`config.mk`:
```
export PLATFORM = ihp-sg13g2
export DESIGN_NAME = pattern_sequencer
export DESIGN_NICKNAME = d
export VERILOG_FILES = /design/src/rtl/pattern_sequencer.sv
export SDC_FILE = /design/constraint.sdc
export NUM_CORES = 1
export LEC_CHECK = 0
export BUFFER_PORTS_ARGS = -buffer_cell sg13g2_buf_4
export CORE_UTILIZATION = 55
export DETAILED_ROUTE_END_ITERATION = 8
export PLACE_DENSITY_LB_ADDON = 0.08
export SLEW_MARGIN = 20
export SYNTH_ARGS = -nofsm -noshare
export SYNTH_HDL_FRONTEND = slang
export SYNTH_SLANG_ARGS = --single-unit
```
`constraint.sdc`:
```
create_clock -name clk -period 3.1 [get_ports clk]
set_clock_uncertainty 0.2 [all_clocks]
set_input_delay 0.155 -clock clk [delete_from_list [all_inputs] [get_ports clk]]
set_output_delay 0.155 -clock clk [all_outputs]
set_load 0.01 [all_outputs]
```
`src/rtl/pattern_sequencer.sv`:
```
// N-channel step sequencer: writable channel x step pattern RAM, IDLE/PLAY/PAUSE step engine
// and a free-running note_clk square wave for the channel FX blocks.
module pattern_sequencer #(
  parameter int NUM_CH         = 4,
  parameter int STEPS          = 16,
  parameter int NOTE_W         = 6,
  parameter int STEP_TICKS     = 6000000,
  parameter int NOTE_CLK_TICKS = 390625,
  localparam int CH_W          = (NUM_CH > 1) ? $clog2(NUM_CH) : 1,
  localparam int STEP_W        = $clog2(STEPS)
) (
  input  logic                     clk,
  input  logic                     rst_n,
  input  logic                     run,
  input  logic                     restart,
  input  logic                     wr_en,
  input  logic [CH_W-1:0]          wr_ch,
  input  logic [STEP_W-1:0]        wr_step,
  input  logic [NOTE_W-1:0]        wr_note,
  input  logic                     wr_gate,
  output logic [NUM_CH*NOTE_W-1:0] note_out,
  output logic [NUM_CH-1:0]        gate_out,
  output logic [STEP_W-1:0]        step_idx,
  output logic                     step_pulse,
  output logic                     note_clk,
  output logic                     beat_led
);

  localparam int TICK_W = $clog2(STEP_TICKS);
  localparam int NCLK_W = (NOTE_CLK_TICKS > 1) ? $clog2(NOTE_CLK_TICKS) : 1;
  localparam logic [TICK_W-1:0] LAST_TICK = TICK_W'(STEP_TICKS - 1);
  localparam logic [STEP_W-1:0] LAST_STEP = STEP_W'(STEPS - 1);
  localparam logic [NCLK_W-1:0] LAST_NCLK = NCLK_W'(NOTE_CLK_TICKS - 1);

  typedef enum logic [1:0] {IDLE, PLAY, PAUSE} state_t;

  state_t state, state_nxt;

  // Each entry is {gate, note}; kept in flops because reset must clear the whole pattern.
  logic [NOTE_W:0] ram [NUM_CH][STEPS];

  logic [TICK_W-1:0]        tick, tick_nxt;
  logic [STEP_W-1:0]        step_nxt;
  logic [NUM_CH*NOTE_W-1:0] note_nxt;
  logic [NUM_CH-1:0]        gate_nxt;
  logic                     pulse_nxt;
  logic                     beat_nxt;
  logic                     load;
  logic [STEP_W-1:0]        load_step;
  logic [NOTE_W:0]          entry;
  logic                     wr_ok;
  logic [NCLK_W-1:0]        nclk_cnt;

  assign wr_ok = wr_en && (32'(wr_ch) < NUM_CH) && (32'(wr_step) < STEPS);

  always_ff @(posedge clk or negedge rst_n) begin
    if (!rst_n) begin
      for (int c = 0; c < NUM_CH; c++) begin
        for (int s = 0; s < STEPS; s++) begin
          ram[c][s] <= '0;
        end
      end
    end else if (wr_ok) begin
      ram[wr_ch][wr_step] <= {wr_gate, wr_note};
    end
  end

  always_comb begin
    state_nxt = state;
    tick_nxt  = tick;
    step_nxt  = step_idx;
    note_nxt  = note_out;
    gate_nxt  = gate_out;
    pulse_nxt = 1'b0;
    beat_nxt  = beat_led;
    load      = 1'b0;
    load_step = step_idx;
    entry     = '0;

    if (restart) begin
      state_nxt = IDLE;
      tick_nxt  = '0;
      step_nxt  = '0;
      gate_nxt  = '0;
    end else begin
      case (state)
        IDLE: begin
          if (run) begin
            state_nxt = PLAY;
            tick_nxt  = '0;
            load      = 1'b1;
            load_step = '0;
          end
        end
        // Resuming from PAUSE counts on the same edge, so a pause of N clocks delays the step by N.
        PLAY, PAUSE: begin
          if (!run) begin
            state_nxt = PAUSE;
          end else begin
            state_nxt = PLAY;
            if (tick == LAST_TICK) begin
              tick_nxt  = '0;
              load      = 1'b1;
              load_step = (step_idx == LAST_STEP) ? '0 : step_idx + 1'b1;
            end else begin
              tick_nxt = tick + 1'b1;
            end
          end
        end
        default: state_nxt = IDLE;
      endcase
    end

    // A silent step keeps the previous note so pitch FX do not glide down to note 0.
    if (load) begin
      step_nxt  = load_step;
      pulse_nxt = 1'b1;
      beat_nxt  = ~beat_led;
      for (int k = 0; k < NUM_CH; k++) begin
        entry       = ram[k][load_step];
        gate_nxt[k] = entry[NOTE_W];
        if (entry[NOTE_W]) begin
          note_nxt[k*NOTE_W +: NOTE_W] = entry[NOTE_W-1:0];
        end
      end
    end
  end

  always_ff @(posedge clk or negedge rst_n) begin
    if (!rst_n) begin
      state      <= IDLE;
      tick       <= '0;
      step_idx   <= '0;
      note_out   <= '0;
      gate_out   <= '0;
      step_pulse <= 1'b0;
      beat_led   <= 1'b0;
    end else begin
      state      <= state_nxt;
      tick       <= tick_nxt;
      step_idx   <= step_nxt;
      note_out   <= note_nxt;
      gate_out   <= gate_nxt;
      step_pulse <= pulse_nxt;
      beat_led   <= beat_nxt;
    end
  end

  // note_clk ignores run/restart entirely so channel FX keep a steady time base.
  always_ff @(posedge clk or negedge rst_n) begin
    if (!rst_n) begin
      nclk_cnt <= '0;
      note_clk <= 1'b0;
    end else if (nclk_cnt == LAST_NCLK) begin
      nclk_cnt <= '0;
      note_clk <= ~note_clk;
    end else begin
      nclk_cnt <= nclk_cnt + 1'b1;
    end
  end

endmodule

```
==> flow_summary.yaml <==
sta:
  worst_slack_ps: 212
  slew_headroom_pct: 75.8
  drv_fanout: 1
  timing.fmax_mhz: 346
  fin_crit_ps: 2890
  setup_viol: 0
  final-hold-violation-count: 0
  fin_setup_tns_ps: 0
  tightest_slew_ps: 606
  min_period_over_period_pct: 93.1
  slew_violations: 0
  grt_setup_unrepaired: "no"
floorplanning:
  taps: 0
  dieArea_sq_mm: 0.107
  fp.dieH_um: 326
  start_util_pct: 55.9
  rows: 76
  io_pins: 53
  coreArea_sq_mm: 0.0836
  die_x_um: 326
hold_path:
  holdCritPathClass: "flip-flop to flip-flop"
setup_path:
  cp_num_buf_inv: 7
  startpoint_type: "input pin"
  path_cells: "dlygate4sd3_1 > buf_4 > buf_1 > nor3_2 > nand4_1 > mux2_1 > buf_2 > buf_1 > buf_1 > buf_1 > mux2_1 > o21ai_1 > o21ai_1 > mux2_1"
  crit_arrival_ps: 2890
  crit_fanout: 8
  end_kind: "flip-flop"
  crit_path_frequent_cell: "buf_1"
  cp.required_ps: 3110
  max_stage_delay_ps: 360
  cp_slowest_cell: "dlygate4sd3_1"
  worstSetupPathType: "input pin to flip-flop"
  crit_family: "buffers and inverters"
drt:
  routed_wl_um: 91000
  remaining_drc_errors: 0
  routedWlPerCell_um: 34.3
  via_count: 17900
  dr.pass1.iters: 5
  via_per_inst: 6.73
  antenna_left: 0
  wl_metal3_um: 44700
  wl_metal4_um: 2000
  wl_metal2_um: 44400
  drtIter0Drc: 806
global_route:
  grt_pass1_wl_um: 139000
  grt_max_degree: 17
  grt_pass1_vias: 19000
  antenna_found_initial: 0
  overflow: 0
  grtUsageTotal_pct: 11.1
yosys:
  synth-seq-cells: 527
  synthCells: 2469
  ys.flop_type: "dfrbpq_1"
  synth_area_per_cell_sq_um: 18.9
  syn-cell-area_sq_mm: 0.0467
  yosys.area.top_type: "dfrbpq_1"
  ys_seq_area_share_pct: 55.2
  synthTopCellsByArea: "dfrbpq_1 55%, mux2_1 18%, nand2_1 6.6%"
  syn_nets: 2487
  synth_cell_types: 34
  synth_top_area_share_pct: 55.2
  ys_warn_count: 1
layout:
  layout_commonest_cell: "dfrbpq_1"
  syn_to_final_growth_pct: 10.7
  drive_above_1_share_pct: 6.70
  n_antenna_cell: 0
  fill_cells: 3952
  layout_common_cells: "527 x dfrbpq_1, 455 x mux2_1, 425 x nand2_1"
  fin_nets: 2660
clocking:
  cts_buffers: 83
  clockRootBuffer: "buf_16"
  htree_levels: 4
  clockBufferDepth: 3
  insertion_delay_ps: 330
  clk_pin_slew_ps: 20
  cts_tree: "done"
  cts_sinks: 527
power:
  p_leak_uw: 2.36
  power.density_mw_per_mm2: 359
  ir_drop_uv: 17000
run:
  maxCapViolations: 0
status:
  violations: "fanout limit"
  status: "complete, but fails checks"
placed_design:
  numPortBuffers: 52
  hpwl_um: 67300
  place.gp.congestion: 0.493
  dp_slack_ps: 211
==> Yosys cell counts, types with 7 or more instances <==
| library cell | count |
|---|---|
| a21oi_1 | 10 |
| nand2b_1 | 7 |
| nand4_1 | 38 |
| buf_1 | 172 |
| a22oi_1 | 33 |
| buf_4 | 35 |
| o21ai_1 | 194 |
| a21o_1 | 13 |
| nor2b_1 | 10 |
| nor3_1 | 8 |
| nand3_1 | 189 |
| and2_1 | 14 |
| nand2_1 | 425 |
| or2_1 | 12 |
| inv_1 | 126 |
| xnor2_1 | 12 |
| buf_8 | 13 |
| xor2_1 | 12 |
| dfrbpq_1 | 527 |
| nor2_1 | 88 |
| buf_2 | 45 |
| mux2_1 | 455 |
==> state kept, by name, summed over array words and instances, names as in the netlist <==
register,cells
ram,448
note_out,24
tick,23
step_idx,4
gate_out,4
state,2
step_pulse,1
note_clk,1
nclk_cnt,19
beat_led,1
==> layout make-up <==
class	count	area (sq um)	share of cell area, %
clock buffer	97	4400	8.51
timing repair buffer	354	3090	5.98
multi-input combinational	1550	17700	34.2
sequential	527	25800	49.9
inverter	126	686	1.33
clock inverter	1	5.44	0.0105
==> worst paths after layout <==
path,start,to,slack [ps],cells past startpoint
worst min-delay path,note_clk$_DFFE_PN0P_,note_clk$_DFFE_PN0P_,80,1
worst max register to register,state[1]$_DFFE_PN0P_,note_out[0]$_DFFE_PN0P_,220,12
max in group asynchronous,rst_n,nclk_cnt[8]$_DFF_PN0_,1460,6
worst min register to register,note_clk$_DFFE_PN0P_,note_clk$_DFFE_PN0P_,80,1
worst max-delay path,restart,note_out[0]$_DFFE_PN0P_,210,14
min in group asynchronous,rst_n,ram[337]$_DFFE_PN0P_,400,3
==> timing repair <==
item                                   4_1_cts  5_1_grt
endpoints found under the hold margin       67        0
hold buffers                                11        0
setup buffers                                0        0
resized for setup                            0        2
setup endpoints to repair                    0        6
==> metal layers <==
metal	up-vias	GRT usage, %	share of wire, %
Metal4	0	0.195	2.2
Metal3	290	19.4	49
Metal1	9045	-	-
Metal5	-	0	0
Metal2	8538	25.3	49
==> where the power goes <==
group          total (uW)  internal (uW)  switching (uW)
Clock                6690           4540            2150
Combinational        1250            653             593
Sequential          10600          10300             275
Total               18500          15500            3020
==> stage by stage <==
| stage | cell area (sq um) | std cells | power (uW) | utilization [%] | hold slack, ps |
|---|---|---|---|---|---|
| floorplan | 46700 | 2469 | 11400 | - | 52.0 |
| global placement | 47100 | 2546 | 11900 | 56.4 | 71.0 |
| detailed placement | 47100 | 2546 | 11900 | 56.4 | 77.3 |
| CTS | 51700 | 2655 | 18600 | 61.9 | 84.0 |
| global route | 51700 | 2655 | 19000 | 61.9 | 103 |
| finish | 51700 | 2655 | 18500 | 61.9 | 78.3 |
==> worst register-to-register path: cells and delay by family, from the launching register on <==
| family | cells | stage delay (ps) |
|---|---|---|
| buf+inv | 4 | 840 |
| mux | 3 | 590 |
| simple gates | 2 | 560 |
| compound gates | 2 | 220 |
| flops | 1 | 200 |
| xor+xnor | 1 | 170 |
==> cell families (layout without fill, tap and decap cells) <==
logic type                Yosys count  after routing  synth area share [%]
and+or+nand+nor                   820            820                  14.4
xor gates and xnor gates           24             24                 0.746
muxes                             455            455                  17.7
DFF                               527            527                  55.2
buffers and inverters             392            578                  6.85
AOI/OAI and AO/OA                 251            251                  5.11
Note: power is estimated with default switching activity, not from simulation.
